**src/rtl/lot_pkg.sv**
```systemverilog
// Shared encodings for the lottery scoreboard: prize codes, point values,
// winner codes and the game FSM states.
package lot_pkg;

  localparam logic [1:0] PREMIO_NENHUM = 2'b00;
  localparam logic [1:0] PREMIO_PEQ    = 2'b01;
  localparam logic [1:0] PREMIO_MED    = 2'b10;
  localparam logic [1:0] PREMIO_GRANDE = 2'b11;

  localparam logic [4:0] PTS_NENHUM = 5'd0;
  localparam logic [4:0] PTS_PEQ    = 5'd2;
  localparam logic [4:0] PTS_MED    = 5'd5;
  localparam logic [4:0] PTS_GRANDE = 5'd10;
  localparam logic [4:0] SCORE_MAX  = 5'd31;

  localparam logic [1:0] VENC_NENHUM = 2'b00;
  localparam logic [1:0] VENC_P1     = 2'b01;
  localparam logic [1:0] VENC_P2     = 2'b10;
  localparam logic [1:0] VENC_EMPATE = 2'b11;

  typedef enum logic [1:0] {
    ST_IDLE = 2'b00,
    ST_PLAY = 2'b01,
    ST_EVAL = 2'b10,
    ST_DONE = 2'b11
  } state_t;

  function automatic logic [4:0] pts_of(input logic [1:0] code);
    logic [4:0] pts;
    case (code)
      PREMIO_PEQ:    pts = PTS_PEQ;
      PREMIO_MED:    pts = PTS_MED;
      PREMIO_GRANDE: pts = PTS_GRANDE;
      default:       pts = PTS_NENHUM;
    endcase
    return pts;
  endfunction

  function automatic logic [1:0] vencedor_de(input logic [4:0] a, input logic [4:0] b);
    logic [1:0] v;
    if (a > b)      v = VENC_P1;
    else if (b > a) v = VENC_P2;
    else            v = VENC_EMPATE;
    return v;
  endfunction

endpackage

```
**src/rtl/lot_placar_soma.sv**
```systemverilog
// Prize-to-points mapping plus a saturating 5-bit add; the sum is formed
// 6 bits wide so a carry out clamps to the maximum score instead of wrapping.
module lot_soma_sat
  import lot_pkg::*;
(
  input  logic [4:0] score,
  input  logic [1:0] premio,
  output logic [4:0] soma
);

  logic [5:0] sum_w;

  assign sum_w = {1'b0, score} + {1'b0, pts_of(premio)};
  assign soma  = (sum_w > {1'b0, SCORE_MAX}) ? SCORE_MAX : sum_w[4:0];

endmodule

```
**src/rtl/lot_placar.sv**
```systemverilog
// Scoreboard / game controller downstream of the ticket checker: alternates
// turns, accumulates saturating scores, ends the game and reports the winner.
module lot_placar
  import lot_pkg::*;
#(
  parameter int ROUNDS = 5,
  parameter int TARGET = 20
) (
  input  logic       clk,
  input  logic       reset,
  input  logic       start,
  input  logic       premio_valid,
  input  logic [1:0] premio,
  output logic       pronto,
  output logic       turno,
  output logic [3:0] rodada,
  output logic [4:0] p1,
  output logic [4:0] p2,
  output logic       fim_jogo,
  output logic [1:0] vencedor
);

  localparam logic [3:0] ROUNDS_L = 4'(ROUNDS);
  localparam logic [4:0] TARGET_L = 5'(TARGET);

  state_t     state, state_n;
  logic [4:0] p1_n, p2_n;
  logic [4:0] soma_in, soma;
  logic [3:0] rodada_n;
  logic       turno_n;
  logic       fim_n;
  logic [1:0] venc_n;

  // One adder shared by both players; turno picks whose score it extends.
  assign soma_in = turno ? p2 : p1;

  lot_soma_sat u_soma (
    .score  (soma_in),
    .premio (premio),
    .soma   (soma)
  );

  assign pronto = (state == ST_PLAY);

  always_ff @(posedge clk or posedge reset) begin
    if (reset) begin
      state    <= ST_IDLE;
      p1       <= '0;
      p2       <= '0;
      rodada   <= '0;
      turno    <= 1'b0;
      fim_jogo <= 1'b0;
      vencedor <= VENC_NENHUM;
    end else begin
      state    <= state_n;
      p1       <= p1_n;
      p2       <= p2_n;
      rodada   <= rodada_n;
      turno    <= turno_n;
      fim_jogo <= fim_n;
      vencedor <= venc_n;
    end
  end

  // End-of-game is decided on the scoring edge from the updated values so
  // that fim_jogo and vencedor come out of flops during the EVAL cycle.
  always_comb begin
    state_n  = state;
    p1_n     = p1;
    p2_n     = p2;
    rodada_n = rodada;
    turno_n  = turno;
    fim_n    = 1'b0;
    venc_n   = vencedor;
    case (state)
      ST_IDLE: begin
        if (start) begin
          state_n  = ST_PLAY;
          p1_n     = '0;
          p2_n     = '0;
          rodada_n = '0;
          turno_n  = 1'b0;
          venc_n   = VENC_NENHUM;
        end
      end
      ST_PLAY: begin
        if (premio_valid) begin
          if (turno) p2_n = soma;
          else       p1_n = soma;
          rodada_n = rodada + {3'b000, turno};
          turno_n  = ~turno;
          state_n  = ST_EVAL;
          if ((p1_n >= TARGET_L) || (p2_n >= TARGET_L) || (rodada_n == ROUNDS_L)) begin
            fim_n  = 1'b1;
            venc_n = vencedor_de(p1_n, p2_n);
          end
        end
      end
      ST_EVAL: begin
        state_n = fim_jogo ? ST_DONE : ST_PLAY;
      end
      ST_DONE: begin
        if (start) begin
          state_n  = ST_PLAY;
          p1_n     = '0;
          p2_n     = '0;
          rodada_n = '0;
          turno_n  = 1'b0;
          venc_n   = VENC_NENHUM;
        end
      end
      default: state_n = ST_IDLE;
    endcase
  end

endmodule

```
**config.mk**
```make
export PLATFORM = asap7
export DESIGN_NAME = lot_placar
export DESIGN_NICKNAME = d
export VERILOG_FILES = /design/src/rtl/lot_pkg.sv /design/src/rtl/lot_placar_soma.sv /design/src/rtl/lot_placar.sv
export SDC_FILE = /design/constraint.sdc
export NUM_CORES = 1
export LEC_CHECK = 0
export ABC_AREA = 1
export BUFFER_PORTS_ARGS = -buffer_cell BUFx2_ASAP7_75t_R
export CORE_ASPECT_RATIO = 1.2
export CORE_MARGIN = 1
export CORE_UTILIZATION = 55
export CORNER = BC
export CTS_CLUSTER_SIZE = 12
export DETAILED_ROUTE_END_ITERATION = 8
export HOLD_SLACK_MARGIN = 3.0
export PLACE_DENSITY = 0.88
export SYNTH_ARGS = -nofsm -noshare
export SYNTH_HDL_FRONTEND = slang
export SYNTH_SLANG_ARGS = --single-unit
```
**constraint.sdc**
```tcl
# times in ps, capacitances in fF
create_clock -name clk -period 500 [get_ports clk]
set_input_delay 75 -clock clk [delete_from_list [all_inputs] [get_ports clk]]
set_output_delay 75 -clock clk [all_outputs]
set_load 2 [all_outputs]
```
==> metrics.yaml, run 1 <==
status: "completed"
synth-seq-cells: 20
layout-drive-gt1-share: 0.213
timing_worst_setup_path_type: "flop to flop"
rr_startpoint: "turno"
leakage_uw: 0.0133
crit_path_start_kind: "flop"
drt_iter0_drc: 44
antenna_cells: 0
overflow: 0
cts_buffer_depth: 2
skew_ps: 3.35
cp_max_fo: 18
core_area_um2: 41.7
ioPinCount: 25
drc: 0
syn_inst: 199
routed_via_density: 6.05
cts_tree: "built"
wl_m3_um: 234
yosysSeqAreaShare: 0.317
worst_slew_pin_slew_ps: 126
wl_per_cell_um: 1.46
areaGrowthSynthToFinish_pct: 15.0
cts.clk_slew.worst_paths_ps: 25
grt_pass1_wl_um: 741
ctsHoldBuffers: 0
synth_top_area_cell: "DFFASRHQNx1"
cts_buffers: 3
dieArea_um2: 73.9
m2_length_um: 149
finalNonFillerCells: 292
drt_first_pass_iters: 3
wl_m4_um: 31
dp_hpwl_um: 341
synth.cell_area_um2: 23.9
first_global_vias: 1663
period_minus_slack_ps: 368
grt_max_degree: 21
die_x_um: 8.02
totalWireLength_um: 426
cp-startpoint: "turno"
max_freq_mhz: 2720
synth_top_area_share: 0.317
tns_ps: 0
required_ps: 531
gp_congestion: 0.510
utilization: 0.659
hold_viol: 0
dp_cells: 289
start_util: 0.573
cts_max_level: 1
cts_sinks: 20
nNetsFinal: 249
crit_arrival_ps: 399
root_buffer: "BUFx2"
die_y_um: 9.22
rsz0062_at_grt: "false"
grt_use_total: 0.0752
num_rows: 26
power_density_nw_per_um2: 18100
drv_cap: 0
synth_area_per_cell_um2: 0.120
synth_cell_types: 26
clk_latency_ps: 34
vias: 1768
irDropWorstVdd_v: 0.00314
setup_violations: 0
slew_headroom: 0.605
critPathCaptureType: "flop"
post_cts_resized: 0
postCtsSetupRepairBufs: 0
hold_path_class: "flop to flop"
worstHoldStart: "p2[2]"
ys_warn_count: 1
drv_slew: 0
antenna_left: 0
min_period_over_period: 0.735
portBuffers: 24
ys_top_cells_by_area: "DFFASRHQNx1 32%, NOR2x1 9.2%, AOI21x1 8.8%"
==> worst paths after layout <==
path,cells after the start,slack (ps),end
max,17,132,vencedor[0]
min,1,48,p2[2]
max reg2reg,17,132,vencedor[0]
min reg2reg,1,48,p2[2]
max in group asynchronous,2,411,rodada[0]
min in group asynchronous,2,68,p2[0]
==> flip-flops by register name, summed over array words and instances (netlist names) <==
register and flops:
fim_jogo 1, p1 5, turno 1, vencedor 2
p2 5, rodada 4, state 2
==> critical path, cell delays in order, from the launching register on <==
cell	delay, ps
DFFASRHQNx1	69
BUFx3	38
NOR2x1	20
NOR2x1	13
OAI21x1	8
AO22x1	22
FAx1	29
OAI21x1	26
NAND2x1	19
AOI21x1	15
INVx1	12
AOI21x1	11
NAND2x1	14
AOI21x1	11
NAND2x1	17
NOR2x1	14
AOI21x1	12
OAI21x1	8
==> Yosys cell counts <==
| cell | n |
|---|---|
| NOR2x1 | 25 |
| BUFx6f | 2 |
| AO32x1 | 1 |
| INVx4 | 1 |
| FAx1 | 1 |
| BUFx2 | 2 |
| NAND2x1 | 16 |
| XOR2x2 | 2 |
| BUFx12f | 1 |
| OAI22x1 | 1 |
| OR3x1 | 1 |
| AND2x2 | 8 |
| NOR2x2 | 1 |
| BUFx5 | 1 |
| INVx1 | 40 |
| DFFASRHQNx1 | 20 |
| OAI21x1 | 14 |
| AO22x1 | 8 |
| OA21x2 | 1 |
| AO21x1 | 14 |
| NAND3x1 | 4 |
| INVx2 | 5 |
| NAND2x2 | 5 |
| AOI21x1 | 18 |
| AND3x1 | 6 |
| TIEHIx1 | 1 |
==> routing by layer <==
metal	share of wire	GRT usage	up-vias
M3	0.55	0.165	100
M4	0.073	0.0154	20
M7	0	0	-
M2	0.35	0.162	965
M6	0	0	0
M5	0.026	0.0195	0
M1	-	-	683
==> cell type report <==
class / instances / area (µm²)
clock buffers: 3 / 0.219
fillers: 242 / 14.2
inverters: 46 / 2.13
multi-input cells: 126 / 13.3
flip-flops and latches: 20 / 7.58
well taps: 52 / 1.52
tie cells: 20 / 0.875
repair buffers: 25 / 1.84
==> cell families (layout without fill, tap and decap cells) <==
logic type | count (synthesis) | after routing | share of synthesized area
adder cells (fa/ha/maj) | 1 | 1 | 0.00855
flip-flops | 20 | 20 | 0.317
XOR/XNOR | 2 | 2 | 0.0134
AO/OA/AOI/OAI | 57 | 57 | 0.267
buffers and inverters | 52 | 74 | 0.123
AND/OR/NAND/NOR | 66 | 66 | 0.269
other | 1 | 20 | 0.00183
==> through the flow <==
| stage | hold slack, ps | setup slack (ps) | cell area, µm² | power, µW |
|---|---|---|---|---|
| 6_report | 48.4 | 132 | 27.5 | 497 |
| 5_1_grt | 49.4 | 119 | 27.5 | 517 |
| 4_1_cts | 48.2 | 135 | 27.5 | 497 |
| 3_5_place_dp | 47.8 | 137 | 27.3 | 471 |
| 3_3_place_gp | 47.4 | 149 | 27.3 | 468 |
| 2_1_floorplan | 43.8 | 179 | 24.7 | 431 |
==> cells in the final DEF, fill, tap and decap left out, drive strengths merged, types with 4 or more instances in the layout <==
cell type  instances
DFFASRHQN         20
AO21              14
OAI21             14
NAND3              4
AO22               8
AOI21             18
AND3               6
NOR2              26
TIEHI             20
AND2               8
BUF               28
NAND2             21
INV               46
==> power by group <==
part / internal [µW] / leakage [µW] / switching [µW]
combinational: 133 / 0.0111 / 228
sequential: 83.8 / 0.00211 / 25.5
clock: 8.24 / 0.000130 / 17.9
total: 225 / 0.0133 / 271
Note: power is estimated with default switching activity, not from simulation.
==> run 2: changes to the inputs <==
CORE_UTILIZATION = 52   (was 55)
PLACE_DENSITY = 0.87   (was 0.88)
clock period = 320 ps   (was 500 ps; I/O delays follow)
==> run 2 against run 1 <==
  * First-iteration DRC count decreased by 43%
  * Combinational power increased by 81%
  * Clock-buffer cell count unchanged
  * Wire length increased by 9.9%
  * Final cell count increased by 7.9%
  * Sequential cell count unchanged
  * Sequential power increased by 53%
  * Clock skew decreased by 0.91 ps
  * Worst hold slack got worse by 11 ps
  * Global-route usage about the same
==> metrics.yaml, run 2 (synthesis gave the netlist of run 1 again) <==
status: "completed"
drc: 0  # unchanged
required_ps: 344  # -188 ps
portBuffers: 24  # unchanged
ioPinCount: 25  # unchanged
multiInputGateArea_um2: 13.5  # +1.4%
timing_worst_setup_path_type: "flop to flop"
clk_latency_ps: 34  # about the same
setup_violations: 0  # unchanged
leakage_uw: 0.0162  # +21%
start_util: 0.532  # -0.0406
place_ws_ps: -1.53  # -139 ps
overflow: 0  # unchanged
skew_ps: 2.43  # -0.912 ps
die_y_um: 9.42  # +2.2%
cts.clk_slew.worst_paths_ps: 24  # about the same
drt_iter0_drc: 25  # -43%
r2r-end: "vencedor[0]"
dp_hpwl_um: 365  # +7.1%
mostFrequentLayoutCells: "38 x INVx1, 27 x BUFx2, 23 x NOR2x1"
antenna_cells: 0  # unchanged
worst_slew_pin_slew_ps: 128  # +2.19 ps
cts_sinks: 20  # unchanged
utilization: 0.666  # +0.00760
ctsHoldBuffers: 0  # unchanged
irDropWorstVdd_v: 0.00473  # +51%
final-seq-area_um2: 7.58  # unchanged
antenna_left: 0  # unchanged
holdWs_ps: 37.0  # -11.3 ps
hold_end: "state[1]"
slew_headroom: 0.598  # -0.00683
rr_startpoint: "turno"
die_x_um: 8.19  # +2.1%
final.setup.worst_slack_ps: 5.19  # -127 ps
crit_path_start_kind: "flop"
routed_via_density: 5.83  # -3.8%
ff2ff_path_depth: 18  # +1
hold_viol: 0  # unchanged
critPathCaptureType: "flop"
fin_area_um2: 29.9  # +8.9%
min_period_over_period: 0.984  # +0.248
drv_slew: 0  # unchanged
first_global_vias: 1790  # +7.6%
crit_arrival_ps: 338  # -61 ps
ff2ff_setup_slack_ps: 5  # -127 ps
vias: 1835  # +3.8%
cts_tree: "built"
place_area_um2: 28.2  # +3.3%
drv_cap: 0  # unchanged
cts_buffer_depth: 2  # unchanged
num_rows: 27  # +3.8%
cts_buffers: 3  # unchanged
rsz0062_at_grt: "true"
totalWireLength_um: 468  # +9.9%
grt_use_total: 0.0756  # +0.000368
nFillCells: 239  # -1.2%
period_minus_slack_ps: 315  # -52.8 ps
root_buffer: "BUFx2"
hold_path_class: "primary input to flop"
cp_max_fo: 8  # -10
layout-drive-gt1-share: 0.299  # +0.0864
dieArea_um2: 77.1  # +4.4%
worstHoldStart: "premio_valid"
power_density_nw_per_um2: 28800  # +59%
reg_top3: "p1 (5), p2 (5), rodada (4)"
grt_pass1_wl_um: 754  # +1.8%
holdPathStages: 3  # +2
max_freq_mhz: 3180  # +17%
core_area_um2: 44.9  # +7.6%
areaGrowthSynthToFinish_pct: 25.2
final_common_cell: "INVx1"
cts_max_level: 1  # unchanged
wl_per_cell_um: 1.49  # +1.8%
drt_first_pass_iters: 2  # -1
gp_congestion: 0.513  # +0.59%
grt_max_degree: 21  # unchanged
nNetsFinal: 270  # +8.4%
## run 2: metrics by stage
stage          instances  power, µW  setup TNS [ps]
2_1_floorplan        218        673               0
3_3_place_gp         300        755               0
3_5_place_dp         300        762           -2.07
4_1_cts              308        815               0
5_1_grt              315        894           -7.56
6_report             315        861               0
## run 2: how the worst max path moves through the flow
stage                     startpoint     endpoint  cells past startpoint
final                          turno  vencedor[0]                     18
after CTS                      turno  vencedor[0]                     18
after global routing           turno  vencedor[0]                     18
after detailed placement       turno  vencedor[0]                     18
after floorplan                turno  vencedor[0]                     17
after global placement         turno  vencedor[0]                     18
## run 2: final cells by class
cell class / count / share of cell area
Multi-Input combinational cell: 126 / 0.451
Sequential cell: 20 / 0.254
Timing Repair Buffer: 46 / 0.133
Inverter: 46 / 0.0731
Tap cell: 54 / 0.0527
Tie cell: 20 / 0.0293
Clock buffer: 3 / 0.00731
## run 2: power by group
group / switching, µW / internal, µW
clock network: 27.9 / 12.9
registers: 35.9 / 131
logic: 386 / 267
total: 450 / 411
## run 2: timing repair
| item | CTS | global route |
|---|---|---|
| setup buffers | 5 | 7 |
| gates resized for setup | 0 | 14 |
| pin swaps | 1 | 9 |
| endpoints found under the hold margin | 0 | 0 |
| setup endpoints to repair | 2 | 2 |
## run 2: layer usage
layer / track usage / share of wire / routed length, µm / up-vias
M7: 0 / 0 / 0 / -
M6: 0 / 0 / 0 / 0
M5: 0.0235 / 0.032 / 15 / 0
M4: 0.0146 / 0.077 / 36 / 18
M3: 0.174 / 0.55 / 258 / 104
M2: 0.151 / 0.34 / 158 / 988
M1: - / - / - / 725
## run 2: worst max-delay path, cell delays in order (launching register included)
cell and delay (ps):
DFFASRHQNx1 50, BUFx6f 21, BUFx6f 15, NOR2x2 8, NOR2x1 12, OAI21x1 8, AO22x2 20, FAx1 37
INVx1 11, NAND2x1 11, AOI21x1 17, INVx1 10, AOI21x1 13, NAND2x1 9, AOI21x1 15, NAND2x1 14
NOR2x1 12, AOI21x1 8, OAI21x1 9
==> run 3: changes to the inputs <==
PLACE_DENSITY = 0.77   (was 0.87)
==> run 3 against run 2 <==
  * Combinational power fell by 6.1%
  * Clock power rose by 12%
  * Sequential power barely moved
  * Global-route usage fell by 0.43 points
==> metrics.yaml, run 3 (synthesis gave the netlist of run 1 again) <==
status: "completed"
drt_first_pass_iters: 2  # unchanged
first_global_vias: 1673  # -6.5%
finalNonFillerCells: 309  # -1.9%
slew_headroom: 0.604  # +0.00544
antenna_cells: 0  # unchanged
drt_iter0_drc: 34  # +36%
dp_cells: 300  # unchanged
timing_worst_setup_path_type: "flop to flop"
rsz0062_at_grt: "true"
root_buffer: "BUFx2"
tns_ps: 0  # unchanged
cts.clk_slew.worst_paths_ps: 27  # +3 ps
wl_per_cell_um: 1.38  # -7.2%
dp_hpwl_um: 352  # -3.5%
final.setup.worst_slack_ps: 6.16  # +0.972 ps
clk_latency_ps: 35  # about the same
critPathCaptureType: "flop"
num_rows: 27  # unchanged
cts_buffer_depth: 2  # unchanged
core_area_um2: 44.9  # unchanged
grt_max_degree: 21  # unchanged
irDropWorstVdd_v: 0.00519  # +9.7%
drv_cap: 0  # unchanged
ff2ff_path_depth: 18  # unchanged
max_freq_mhz: 3190  # +0.31%
power_density_nw_per_um2: 28300  # -1.8%
drv_slew: 0  # unchanged
setup_violations: 0  # unchanged
skew_ps: 3.25  # +0.818 ps
gp_congestion: 0.512  # -0.16%
mostFrequentLayoutCells: "38 x INVx1, 27 x BUFx2, 24 x NOR2x1"
drc: 0  # unchanged
antenna_left: 0  # unchanged
final_common_cell: "INVx1"
cts_max_level: 1  # unchanged
dieArea_um2: 77.1  # unchanged
cts_tree: "built"
portBuffers: 24  # unchanged
hold_viol: 0  # unchanged
die_y_um: 9.42  # unchanged
ioPinCount: 25  # unchanged
routed_via_density: 5.71  # -1.9%
cts_sinks: 20  # unchanged
overflow: 0  # unchanged
start_util: 0.532  # unchanged
areaGrowthSynthToFinish_pct: 22.0
utilization: 0.649  # -0.0169
vias: 1765  # -3.8%
worst_slew_pin_slew_ps: 127  # -1.74 ps
reg_top3: "p1 (5), p2 (5), rodada (4)"
nNetsFinal: 263  # -2.6%
period_minus_slack_ps: 314  # -0.972 ps
required_ps: 353  # +10 ps
grt_pass1_wl_um: 712  # -5.6%
layout-drive-gt1-share: 0.275  # -0.0243
ff2ff_setup_slack_ps: 6  # about the same
leakage_uw: 0.0154  # -4.7%
hold_path_class: "primary input to flop"
totalWireLength_um: 426  # -9.0%
grt_use_total: 0.0712  # -0.00434
crit_path_start_kind: "flop"
cts_buffers: 3  # unchanged
min_period_over_period: 0.981  # -0.00304
crit_arrival_ps: 347  # +9 ps
holdPathStages: 3  # unchanged
place_ws_ps: 1.71  # +3.24 ps
cp_max_fo: 5  # -3
die_x_um: 8.19  # unchanged
run 3: power by group:
part,leakage [µW],switching [µW],total [µW],internal [µW]
Clock,0.000179,31.1,45.7,14.6
Combinational,0.0131,371,613,242
Sequential,0.00211,34.5,165,131
Total,0.0154,437,824,387
run 3: final timing paths:
kind / start / endpoint
max in group asynchronous: reset / p1[2]
hold reg to reg: p1[0] / p1[0]
hold / removal: premio_valid / state[1]
setup reg to reg: turno / vencedor[0]
setup / recovery: turno / vencedor[0]
min in group asynchronous: reset / p1[1]
run 3: final cells by class:
type                       instances  area [µm²]
sequential                        20        7.58
timing repair buffer              39        3.27
inverter                          46        2.17
clock inverter                     1      0.0729
tie                               20       0.875
multi-input combinational        126        13.4
clock buffer                       3       0.219
fill                             254        15.7
tap                               54        1.57
run 3: per-layer routing:
| metal | wire (µm) | share of wire | track usage | vias up |
|---|---|---|---|---|
| M7 | 0 | 0 | 0 | - |
| M3 | 231 | 0.54 | 0.162 | 71 |
| M4 | 29 | 0.068 | 0.0178 | 14 |
| M2 | 153 | 0.36 | 0.145 | 968 |
| M6 | 0 | 0 | 0 | 0 |
| M5 | 11 | 0.026 | 0.0179 | 0 |
| M1 | - | - | - | 712 |
run 3: critical path: stages, from the launching register on:
cell         delay (ps)
DFFASRHQNx1          56
BUFx6f               21
INVx5                 7
NOR2x2                8
NOR2x1               12
OAI21x1               8
AO22x2               21
FAx1                 24
OAI21x1              22
NAND2x1              20
AOI21x1              17
INVx1                11
AOI21x1              11
NAND2x1              12
AOI21x1              11
NAND2x1              18
NOR2x1               12
AOI21x1              11
OAI21x1               7
run 3: repair_timing:
| item | CTS | global route |
|---|---|---|
| endpoints found under the setup margin | 2 | 2 |
| gates resized for setup | 0 | 6 |
| pin swaps | 0 | 9 |
| gates cloned | 0 | 0 |
| hold buffers | 0 | 0 |
| setup buffers | 1 | 4 |
run 3: through the flow:
| step | hold WS, ps | power [µW] | instance area [µm²] |
|---|---|---|---|
| after global placement | 50.9 | 763 | 28.2 |
| after detailed placement | 50.5 | 766 | 28.2 |
| after CTS | 35.3 | 812 | 28.6 |
| final | 35.5 | 824 | 29.1 |
| after floorplan | 43.8 | 673 | 24.7 |
| after global routing | 35.1 | 858 | 29.1 |
